### src/rtl/fetch_seq.sv
// Fetch-stage sequencer: owns the PC, runs the instruction-memory request/ready
// handshake and resolves branch redirects against hazard stalls for IF/ID.
module fetch_seq #(
    parameter int              N        = 64,
    parameter logic [N-1:0]    RESET_PC = '0
) (
    input  logic          clk,
    input  logic          reset,
    input  logic          PCSrc_F,
    input  logic [N-1:0]  PCBranch_F,
    input  logic          stall_F,
    input  logic          imem_ready,
    output logic          imem_req,
    output logic [N-1:0]  imem_addr_F,
    output logic          instr_valid_F,
    output logic          flush_D
);

    typedef enum logic {
        FETCH = 1'b0,
        HOLD  = 1'b1
    } state_t;

    localparam logic [N-1:0] PC_STEP    = N'(4);
    localparam logic [N-1:0] ALIGN_MASK = ~N'(3);

    state_t        state;
    logic [N-1:0]  pc;
    logic          pend;
    logic [N-1:0]  pend_tgt;

    logic          redir;
    logic [N-1:0]  branch_tgt;
    logic [N-1:0]  tgt;
    logic [N-1:0]  pc_plus4;

    // Targets are word aligned; a live redirect always beats one parked during a wait.
    assign branch_tgt  = PCBranch_F & ALIGN_MASK;
    assign redir       = PCSrc_F | pend;
    assign tgt         = PCSrc_F ? branch_tgt : pend_tgt;
    assign pc_plus4    = pc + PC_STEP;
    assign imem_addr_F = pc;

    always_comb begin
        imem_req      = 1'b0;
        instr_valid_F = 1'b0;
        flush_D       = 1'b0;
        if (!reset) begin
            unique case (state)
                FETCH: begin
                    imem_req = 1'b1;
                    if (!imem_ready) begin
                        flush_D = PCSrc_F;
                    end else if (redir) begin
                        flush_D = 1'b1;
                    end else begin
                        instr_valid_F = 1'b1;
                    end
                end
                HOLD: begin
                    if (PCSrc_F) begin
                        flush_D = 1'b1;
                    end else begin
                        instr_valid_F = 1'b1;
                    end
                end
                default: begin
                    imem_req = 1'b0;
                end
            endcase
        end
    end

    // HOLD keeps the address steady so a combinational memory keeps presenting
    // the stalled instruction without issuing a new request.
    always_ff @(posedge clk) begin
        if (reset) begin
            pc       <= RESET_PC;
            state    <= FETCH;
            pend     <= 1'b0;
            pend_tgt <= '0;
        end else begin
            unique case (state)
                FETCH: begin
                    if (!imem_ready) begin
                        if (PCSrc_F) begin
                            pend     <= 1'b1;
                            pend_tgt <= branch_tgt;
                        end
                    end else if (redir) begin
                        pc   <= tgt;
                        pend <= 1'b0;
                    end else if (stall_F) begin
                        state <= HOLD;
                    end else begin
                        pc <= pc_plus4;
                    end
                end
                HOLD: begin
                    if (PCSrc_F) begin
                        pc    <= branch_tgt;
                        state <= FETCH;
                    end else if (!stall_F) begin
                        pc    <= pc_plus4;
                        state <= FETCH;
                    end
                end
                default: begin
                    state <= FETCH;
                end
            endcase
        end
    end

endmodule

### config.mk
export PLATFORM = ihp-sg13g2
export DESIGN_NAME = fetch_seq
export DESIGN_NICKNAME = d
export VERILOG_FILES = /design/src/rtl/fetch_seq.sv
export SDC_FILE = /design/constraint.sdc
export NUM_CORES = 1
export LEC_CHECK = 0
export BUFFER_PORTS_ARGS = -buffer_cell sg13g2_buf_4
export CAP_MARGIN = 40
export CORE_ASPECT_RATIO = 2
export CORE_UTILIZATION = 58
export CTS_CLUSTER_DIAMETER = 150
export DETAILED_ROUTE_END_ITERATION = 7
export PLACE_DENSITY = 0.82
export SYNTH_ARGS = -nofsm -noshare
export SYNTH_HDL_FRONTEND = slang
export SYNTH_SLANG_ARGS = --single-unit
### constraint.sdc
create_clock -name clk -period 1.85 [get_ports clk]
set_input_delay 0.2775 -clock clk [delete_from_list [all_inputs] [get_ports clk]]
set_output_delay 0.2775 -clock clk [all_outputs]
set_load 0.1 [all_outputs]
Yosys cells after proc, flatten, opt, wreduce, memory -nomap -nowiden. Index checks and enable logic that the tools add are counted.

Bits in read-only memories: 0. Register bits: 130. Latch bits: 0. Memories kept: 0. Memory bits (writable): 0. Output and inout bits: 67. Bits of input ports: 69.

Reduce and logical (&&, ||, !) cells: 3. Multipliers: 0. Bitwise logic cells: 3. Multiplexer cells: 26. Equality and inequality tests: 2. Add/sub/neg operators: 1. Div/mod/pow operators: 0. Order comparisons: 0. Shift-type cells: 0.

Operators with widths (count): $mux W64 (5); $pmux W64 S2 (1); $add A64 B3 Y64 const B (1); $mux W1 (17); $pmux W1 S2 (3); $reduce_and A3 Y1 (1); $ne A2 B1 Y1 const B (1); $ne A2 B2 Y1 const B (1); $not A1 Y1 (2); $reduce_and A2 Y1 (1); $reduce_bool A2 Y1 (1); $or A1 B1 Y1 (1).

Logic depth before layout (Yosys ltp). Gate-level depths: netlist (run 1).

Depth after elaboration: 5. Gate-level depth with buffers: 10.

Least setup slack after synthesis (run 1). OpenSTA, ideal clock, no wires.

Path kind: reg2reg. Start: register pc[10], in the netlist imem_addr_F[10]. End: register pc[60], in the netlist imem_addr_F[60]. Setup time: 0.125 ns. Data arrival time: 1.732 ns. Period minus slack after synthesis: 1.856 ns. Cell stages (with the launch flop): 10. Path buffers: 3. Setup slack: -0.006 ns. Cell sequence: dfrbpq_1 > buf_4 > nand4_1 > buf_1 > nor4_2 > nand4_1 > buf_4 > or4_1 > a221oi_1 > nor3_1.

Cells in the longest elaborated chain, start to end: 5. Elaborated cells between the ends (all ways): 6. Those cells by class: add/sub: 1; mux: 5.

RTL lines: start: declaration (line 28) `logic [N-1:0] pc;`; start signal: assignment (line 91) `pc <= tgt;`; start signal: assignment (line 96) `pc <= pc_plus4;`; start signal: assignment (line 101) `pc <= branch_tgt;`; $add A64 B3 Y64 (*) (line 41) `assign pc_plus4 = pc + PC_STEP;`; $mux W64 (*) (line 93, 103); $mux W64 (line 90) `end else if (redir) begin`; $mux W64 (line 85) `if (!imem_ready) begin`; $pmux W64 S2 (*) (line 83) `unique case (state)`.

Every way passes the cells marked *; elsewhere a longest branch is shown, timed or not. The select of a mux whose other input is x is not followed. A chain may end at the register's enable or synchronous reset.

Worst setup path in the final report (run 1).
Start: register pc[30], in the netlist imem_addr_F[30]. End: register pc[48], in the netlist imem_addr_F[48].

Same word-level chain as after synthesis.

==> impl_results.md, run 1 <==
* Die Ht at 262 um
* Arr. time, crit path at 2.03 ns
* Cell Rows at 59
* Worst reg2reg path depth at 7
* Post-synthesis cell count at 1075
* Fin crit period at 1.79 ns
* # IOs at 136
* Unique masters post-synth at 32
* RR Startpoint: imem_addr_F[30]
* Initial Utilization at 59.3%
* Drt via density at 6.62
* RR Endpoint: imem_addr_F[48]
* CP peak stage delay at 0.33 ns
* Pin count of the biggest net entering global routing at 17
* Final Hold Viols at 0
* DR DRC count at 0
* Crit-path cells: nand4_1 > nor3_1 > nand4_1 > buf_1 > nor3_1 > xnor2_1 > a221oi_1
* Final nets at 1525
* Vias in the first global route at 8731
* I/O Buffers at 133
* TNS Setup at 0 ns
* Utilization after layout at 78.6%
* Slowest cell on the critical path: nand4_1
* # clock sinks at 130
* Pre-CTS WS at 0.112 ns
* HPWL Detailed at 33.5 mm
* Final wirelength at 42.2 mm
* R2R setup slack at 0.06 ns
* Cell Count Post-Placement at 1398
* Clock root buffer: buf_8
* WL/cell at 29.0 um
* Core area at 0.0252 sq mm
* Post-Place Cell Area at 0.0181 sq mm
* DR vias at 9642
* N_taps at 0
* Initial antenna violation count at 0
* Critical path's top delay family: simple AND/OR/NAND/NOR gates
* RSZ-0062 raised after global routing: yes
* CP required at 2.08 ns
* CP startpoint kind: flop
* Synth Cell Area at 0.0149 sq mm
* Final setup fails at 0
* First-pass GRT wire length at 63.6 mm
* Max-slew violation count at 0
* Final cell count without fillers at 1457
* Crit share post-route at 97.0%
* Failing checks: max-fanout violations
* Worst skew pair latency at 0.37 ns
* Critical path class: reg2reg
* DRT antenna net count at 0
* IR drop worst, VDD at 6.02 mV
* Drt pass-1 iters at 5
* Final WS setup at 0.0551 ns
* Hold wc startpoint: PCBranch_F[11]
* Die footprint at 0.0389 sq mm
* Warnings from Yosys at 1
* CP Capture Type: flop
* Share of cells above drive strength 1 at 15.2%
* Worst path bufs/invs at 1
* Slew Limit Headroom at 80.9%
* Crit-path max FO at 6
* Drt initial violations at 1141
* Worst hold stages at 3
* Final instance area at 0.0198 sq mm
* Worst-path clk slew at 0.03 ns
* Avg Cell Area, Syn at 13.9 sq um
* CTS tree: done
* GRT overflow at 0
* CTS Buffer Depth at 3
* Area added between synthesis and finish at 32.4%
* Total power at 8.77 mW
* Synthesis-stage register bit count at 130
* CTS Buf Count at 49
* Min Hold Slack at 0.0828 ns
* Seq/Total Area, Yosys at 42.7%
* Die width at 148 um
* Pwr/cell area at 444 mW/mm^2
* Worst Skew at 0.0102 ns
* Slew @ Worst Pin at 0.479 ns
* Antenna Cells at 0
* Most used DFF post-synth: dfrbpq_1
* WHS Endpoint: pend_tgt[11]
* F_max at 557 MHz
* GP Congestion at 0.559
* Class of the worst hold path: in2reg
* Max-cap violations at 0
* Gr usage total at 14.7%
* Outcome: finished, violations left
* Max-fanout violation count at 1
* Depth of the CTS H-tree at 5
* Leak at 463 nW
-- sequential cells by signal, indices dropped and copies added (netlist names) --
register,flops
pend,1
state,1
pend_tgt,64
imem_addr_F,64
-- cells in the final DEF (no fill, tap or decap) --
master,Yosys,layout
and4_1,8,7
or3_1,5,5
nor2_1,52,51
and4_2,0,1
dfrbpq_2,0,1
a221oi_1,20,20
a21oi_1,133,133
buf_2,11,20
dfrbpq_1,130,129
nor2b_2,0,1
nor3_1,32,32
a21o_1,22,22
nand3b_1,6,6
nor2b_1,29,28
buf_1,79,145
nor4_1,18,16
or2_2,0,1
nor2_2,2,3
and3_1,5,5
tiehi,1,130
or2_1,5,4
buf_8,6,33
a22oi_1,59,59
buf_16,0,16
or4_1,4,4
nand3_1,30,30
mux2_1,8,8
inv_1,40,42
xnor2_1,1,1
nor4_2,4,6
nor3_2,3,3
buf_4,3,136
nand2b_1,16,16
nand2_1,210,210
nand4_1,24,24
and2_1,18,18
o21ai_1,91,91
-- per-layer routing --
metal,part of all wire [%],GRT usage [%],up-vias,wire (um)
Metal5,0.054,0,-,23
Metal4,16,3.71,14,6600
Metal3,36,17.9,728,15300
Metal2,48,39.9,4380,20300
Metal1,-,-,4520,-
-- Yosys cell counts, types with 18 or more instances --
cell	instances	area, sq um
dfrbpq_1	130	6370
o21ai_1	91	826
a221oi_1	20	290
nand3_1	30	272
a22oi_1	59	640
nor2_1	52	377
a21oi_1	133	1210
nand2_1	210	1520
and2_1	18	163
nor4_1	18	196
nor3_1	32	290
inv_1	40	218
buf_1	79	573
a21o_1	22	279
nor2b_1	29	263
nand4_1	24	261
-- worst min-delay path, delay by kind of cell --
family                 cells  cell delay [ns]
AND/OR/NAND/NOR            1             0.03
AO/OA/AOI/OAI              1             0.05
buffers and inverters      1             0.06
-- what timing repair did --
item                                    4_1_cts  5_1_grt
pin swaps                                     0        3
hold buffers                                  0        0
resized for setup                             1        6
setup buffers                                 0        7
endpoints found under the setup margin        1        6
hold endpoints to repair                      0        0
-- worst max-delay path by stage --
stage / start / end / cells past startpoint / slack, ns
after CTS: pend / flush_D / 5 / 0.04
final: imem_addr_F[30] / imem_addr_F[48] / 7 / 0.06
after detailed placement: imem_addr_F[30] / imem_addr_F[41] / 7 / 0.11
after global placement: stall_F / imem_addr_F[19] / 8 / 0.17
after global routing: imem_addr_F[30] / imem_addr_F[41] / 7 / -0.02
after floorplan: PCSrc_F / imem_addr_F[50] / 9 / 0.001
-- cell families (layout without fill, tap and decap cells) --
family / count (synthesis) / after routing / synth area share (%)
compound gates: 325 / 325 / 21.7
xor+xnor: 1 / 1 / 0.0972
buf+inv: 139 / 392 / 7.21
flops: 130 / 130 / 42.7
mux: 8 / 8 / 0.972
other cells: 1 / 130 / 0.0486
simple gates: 471 / 471 / 27.3
-- final cells by class --
cell class | count | area (sq um)
clock buffer | 50 | 1510
tie | 130 | 943
sequential | 130 | 6370
clock inverter | 2 | 10.9
multi-input combinational | 805 | 7510
inverter | 40 | 218
fill | 1117 | 5390
timing repair buffer | 300 | 3200
-- where the power goes --
group | switching (mW) | internal (mW)
combinational | 0.722 | 0.330
clock | 1.09 | 2.57
sequential | 0.0867 | 3.98
total | 1.89 | 6.88
(Power assumes the default switching activity.)
==> inputs of run 2 (changes only) <==
Settings changed: ABC_AREA from default to 1.
==> run 2 against run 1 <==
The flow still finishes with violations (max-fanout violations). Sequential power grew 2%. Clock power is essentially flat. Largest power group unchanged. Area after synthesis grew 0.21%. Critical path type unchanged. Worst setup slack gained 0.091 ns.
==> impl_results.md, run 2 <==
* Crit share post-route at 92.1%
* Area added between synthesis and finish at 31.6%
* Synthesis-stage register bit count at 130
* Vias in the first global route at 8753
* F_max at 587 MHz
* DR DRC count at 0
* Core area at 0.0253 sq mm
* Fillers at 1154
* Arr. time, crit path at 1.93 ns
* Most frequent cells in the layout: a21oi_1 (176), inv_1 (160), o21ai_1 (141)
* CP required at 2.08 ns
* CTS tree: done
* Depth of the CTS H-tree at 5
* Worst reg2reg path depth at 10
* CTS Buf Count at 49
* Max-slew violation count at 0
* Clock root buffer: buf_8
* Synth area leaders: dfrbpq_1 (43%), a21oi_1 (11%), o21ai_1 (8.6%), nand2_1 (5.9%), inv_1 (5.8%)
* Synth top area share at 42.6%
* Most used DFF post-synth: dfrbpq_1
* RR Startpoint: imem_addr_F[5]
* Pin count of the biggest net entering global routing at 17
* Post-synthesis cell count at 1125
* Final setup fails at 0
* CTS Buffer Depth at 3
* Final wirelength at 38.2 mm
* First-pass GRT wire length at 60.0 mm
* Final Hold Viols at 0
* DR vias at 9358
* DRT antenna net count at 0
* Gr usage total at 13.4%
* Avg Cell Area, Syn at 13.3 sq um
* Top-count cell post-synth: a21oi_1
* Critical path class: reg2reg
* # IOs at 136
* Commonest non-fill, non-tap cell in the layout: a21oi_1
* Synth Cell Area at 0.0150 sq mm
* GRT overflow at 0
* RR Endpoint: imem_addr_F[53]
* Final WS setup at 0.146 ns
* Share of cells above drive strength 1 at 14.8%
* Initial antenna violation count at 0
* Drt initial violations at 799
* Max-cap violations at 0
* Worst skew pair latency at 0.37 ns
* CP startpoint kind: flop
* Top cells by count, synth: a21oi_1 (176), inv_1 (159), o21ai_1 (141)
* I/O Buffers at 133
* Outcome: finished, violations left
* N_taps at 0
* Class of the worst hold path: in2reg
* Max-fanout violation count at 1
* Die footprint at 0.0389 sq mm
* Leak at 477 nW
* Hold wc startpoint: reset
* Die Ht at 262 um
* Final nets at 1566
* Initial Utilization at 59.2%
* Final cell count without fillers at 1497
* HPWL Detailed at 30.0 mm
* Drt pass-1 iters at 5
* Worst-path clk slew at 0.03 ns
* Die width at 149 um
* Setup repair bufs after CTS at 0
* Slew Limit Headroom at 89.4%
* WL/cell at 25.5 um
* Drt via density at 6.25
* Crit-path max FO at 4
* RSZ-0062 raised after global routing: yes
* # clock sinks at 130
* Pwr/cell area at 457 mW/mm^2
* Seq/Total Area, Yosys at 42.6%
* Antenna Cells at 0
* Failing checks: max-fanout violations
* GP Congestion at 0.530
* Worst hold stages at 2
* Unique masters post-synth at 29
* CP Capture Type: flop
* Slew @ Worst Pin at 0.267 ns
* Cell Rows at 59
* R2R setup slack at 0.15 ns
* WHS Endpoint: imem_addr_F[17]
* IR drop worst, VDD at 11.0 mV
* Warnings from Yosys at 1
* Fin crit period at 1.70 ns
* Area leader, netlist: dfrbpq_1
* Cell Count Post-Placement at 1446
* Worst Skew at 0.00578 ns
* Pre-CTS WS at 0.151 ns
[run 2: cell count changes in the layout (fill, tap and decap cells not counted), sizes merged, moves of 10 or more]
cell | previous run | this run
o21ai | 91 | 141
a221oi | 20 | 39
buf | 350 | 318
nand2 | 210 | 129
a21oi | 133 | 176
nor2b | 29 | 9
nand3 | 30 | 65
a22oi | 59 | 16
nor3 | 35 | 25
inv | 42 | 163
nor2 | 54 | 78
nor4 | 22 | 3
and2 | 18 | 1
[run 2: cell type report]
| class | count | area, sq um | area share, % |
|---|---|---|---|
| Multi-Input combinational cell | 756 | 7010 | 35.6 |
| Clock buffer | 49 | 1500 | 7.64 |
| Clock inverter | 2 | 10.9 | 0.0553 |
| Sequential cell | 130 | 6370 | 32.4 |
| Inverter | 161 | 882 | 4.48 |
| Timing Repair Buffer | 269 | 2960 | 15.0 |
| Tie cell | 130 | 943 | 4.79 |
[run 2: timing repair]
item / CTS / global route
hold buffers: 0 / 0
pin swaps: 0 / 1
setup endpoints to repair: 1 / 13
gates cloned: 0 / 0
resized for setup: 2 / 7
endpoints found under the hold margin: 0 / 0
[run 2: worst max path at each step]
| stage | start | end | slack (ns) | cells past startpoint |
|---|---|---|---|---|
| 6_report | imem_addr_F[5] | imem_addr_F[53] | 0.15 | 10 |
| 5_1_grt | imem_addr_F[5] | imem_addr_F[53] | -0.002 | 10 |
| 4_1_cts | state | instr_valid_F | 0.02 | 7 |
| 3_5_place_dp | imem_addr_F[29] | imem_addr_F[53] | 0.15 | 10 |
| 3_3_place_gp | imem_addr_F[34] | imem_addr_F[53] | 0.20 | 10 |
| 2_1_floorplan | PCSrc_F | imem_addr_F[11] | -0.007 | 9 |
[run 2: metrics by stage]
stage | setup TNS [ns] | power (mW) | hold WS (ns) | instance area [sq um] | utilization [%]
after floorplan | -0.00731 | 4.96 | 0.264 | 15900 | -
after global placement | 0 | 5.32 | 0.274 | 18100 | 71.7
after detailed placement | 0 | 5.34 | 0.282 | 18100 | 71.7
after CTS | 0 | 8.98 | 0.0637 | 19700 | 77.8
after global routing | -0.00157 | 9.25 | 0.0625 | 19700 | 77.9
final | 0 | 8.99 | 0.0836 | 19700 | 77.9
[run 2: routing by layer]
metal   global-route usage, %  routed length [um]  vias up
Metal3                   17.2               14400      610
Metal4                  0.939                4030       11
Metal1                      -                   -     4561
Metal2                   37.8               19800     4176
Metal5                      0                  34        -
[run 2: critical path, stage by stage, from the launching register on]
cell	delay, ns
dfrbpq_1	0.22
nand2_2	0.09
nor2_2	0.10
nand2_2	0.11
nor3_2	0.11
nand4_1	0.21
nor3_2	0.19
nand2_2	0.13
nor3_1	0.19
xnor2_1	0.11
o21ai_1	0.10
[run 2: logic make-up after synthesis]
group | Yosys count | share of synthesized area [%]
xor+xnor | 4 | 0.388
compound gates | 389 | 25.6
flops | 130 | 42.6
buf+inv | 238 | 10.7
simple gates | 363 | 20.7
other cells | 1 | 0.0485
[run 2: where the power goes]
group	internal [mW]	switching [mW]
Clock	2.56	1.08
Combinational	0.366	0.831
Sequential	4.03	0.113
==> inputs of run 3 (changes only) <==
Settings changed: CTS_BUF_LIST from default to sg13g2_buf_16, PLACE_DENSITY 0.82 to 0.84.
==> run 3 against run 2 <==
The flow still finishes with violations (max-fanout violations). Non-clock buffer count is 3 lower. Largest cell class unchanged. Via count is 0.37% higher. Core utilization is 2.8 points higher. Highest routed layer unchanged. Die area stayed put.
==> impl_results.md, run 3 (synthesis gave the netlist of run 2 again) <==
* Outcome: finished, violations left
* Failing checks: max-fanout violations
* Gr usage total at 13.2%
* CP peak stage delay at 0.23 ns
* DR vias at 9393
* WHS Endpoint: imem_addr_F[17]
* N_taps at 0
* # IOs at 136
* F_max at 564 MHz
* Final Hold Viols at 0
* Final setup fails at 0
* Clock root buffer: buf_16
* Utilization after layout at 80.8%
* # hold bufs at CTS at 0
* Drt initial violations at 943
* Max-slew violation count at 0
* Slowest cell on the critical path: dfrbpq_1
* Max-fanout violation count at 1
* Vias in the first global route at 8596
* CTS Buffer Depth at 3
* Die width at 149 um
* First-pass GRT wire length at 59.0 mm
* DR DRC count at 0
* Commonest non-fill, non-tap cell in the layout: a21oi_1
* Core area at 0.0253 sq mm
* Worst skew pair latency at 0.29 ns
* CTS tree: done
* Slew @ Worst Pin at 0.288 ns
* Hold wc startpoint: reset
* R2R setup slack at 0.08 ns
* Most frequent cells in the layout: a21oi_1 (176), inv_1 (161), o21ai_1 (141)
* Pin count of the biggest net entering global routing at 17
* Initial antenna violation count at 0
* Drt via density at 6.29
* Die footprint at 0.0389 sq mm
* IR drop worst, VDD at 8.17 mV
* HPWL Detailed at 28.6 mm
* CTS Buf Count at 49
* Pwr/cell area at 514 mW/mm^2
* I/O Buffers at 133
* Final nets at 1563
* DRT antenna net count at 0
* Antenna Cells at 0
* Crit-path cells: nand2_1 > nor2_2 > nand4_1 > nor2_2 > nand3_1 > nor2_1 > nand2_2 > nor2_1 > a21oi_1 > nand3b_1 > a21oi_1
* Initial Utilization at 59.2%
* Slew Limit Headroom at 88.5%
* Critical path class: reg2reg
* Cell Count Post-Placement at 1437
* RR Startpoint: imem_addr_F[11]
* GP Congestion at 0.530
* CP Capture Type: flop
* CP startpoint kind: flop
* Worst-path clk slew at 0.02 ns
* Share of cells above drive strength 1 at 15.3%
* Worst reg2reg path depth at 11
* WL/cell at 25.7 um
* Max-cap violations at 0
* RSZ-0062 raised after global routing: yes
* Cell Rows at 59
* Area added between synthesis and finish at 36.4%
* Metal3 routed WL at 14.8 mm
* RR Endpoint: imem_addr_F[56]
* Leak at 469 nW
* Drt pass-1 iters at 5
* Class of the worst hold path: in2reg
* Arr. time, crit path at 1.93 ns
* Worst hold stages at 2
* Fillers at 1023
* Crit-path max FO at 5
* CP required at 2.01 ns
* # clock sinks at 130
* Final instance area at 0.0204 sq mm
* Fin crit period at 1.77 ns
* Crit share post-route at 95.8%
* Final cell count without fillers at 1494
* Die Ht at 262 um
* Depth of the CTS H-tree at 5
* Final wirelength at 38.4 mm
* Min Hold Slack at 0.150 ns
* GRT overflow at 0
* Metal4 wire len at 3.97 mm
* Metal2 WL at 19.6 mm
* Worst Skew at 0.00869 ns
* Post-Place Cell Area at 0.0181 sq mm
run 3: cell types whose count changed in the layout (fill, tap and decap cells not counted), moves of 6 or more:
cell | previous run | this run
buf_16 | 16 | 49
buf_8 | 35 | 2
buf_2 | 8 | 14
buf_1 | 127 | 117
run 3: how the worst max path moves through the flow:
stage	start	endpoint	slack [ns]	cells after the start
6_report	imem_addr_F[11]	imem_addr_F[56]	0.08	11
5_1_grt	imem_addr_F[7]	imem_addr_F[57]	-0.01	12
4_1_cts	state	instr_valid_F	0.03	7
3_5_place_dp	imem_addr_F[11]	imem_addr_F[56]	0.09	11
3_3_place_gp	stall_F	imem_addr_F[63]	0.15	10
2_1_floorplan	PCSrc_F	imem_addr_F[11]	-0.007	9
run 3: report_power, final:
group / internal, mW / switching (mW)
clock network: 3.83 / 1.29
registers: 4.04 / 0.120
logic: 0.364 / 0.828
run 3: critical path, delay by kind of cell (launching register included):
kind | cells | cell delay, ns
DFF | 1 | 0.23
and+or+nand+nor | 9 | 1.22
AOI/OAI and AO/OA | 2 | 0.19
run 3: final cells by class:
cell class | instances | area [sq um] | share of cell area (%)
Multi-Input combinational cell | 756 | 7020 | 34.4
Clock buffer | 49 | 2220 | 10.9
Inverter | 161 | 880 | 4.31
Tie cell | 130 | 943 | 4.62
Sequential cell | 130 | 6370 | 31.2
Clock inverter | 2 | 10.9 | 0.0534
Timing Repair Buffer | 266 | 2950 | 14.5
run 3: timing repair:
| item | in CTS | in global routing |
|---|---|---|
| setup endpoints to repair | 0 | 13 |
| setup buffers | 0 | 6 |
| gates resized for setup | 0 | 9 |
| endpoints found under the hold margin | 0 | 0 |
run 3: layer usage:
metal | share of wire, % | track usage (%)
Metal2 | 51 | 36.5
Metal3 | 38 | 17.6
Metal4 | 10 | 0.756
Metal5 | 0.089 | 0
run 3: stage by stage:
stage          power, mW  TNS (ns)  setup slack [ns]
6_report            10.5         0            0.0777
5_1_grt             10.7   -0.0218           -0.0113
4_1_cts             10.5         0            0.0276
3_5_place_dp        5.34         0            0.0880
3_3_place_gp        5.32         0             0.147
2_1_floorplan       4.96  -0.00731          -0.00731
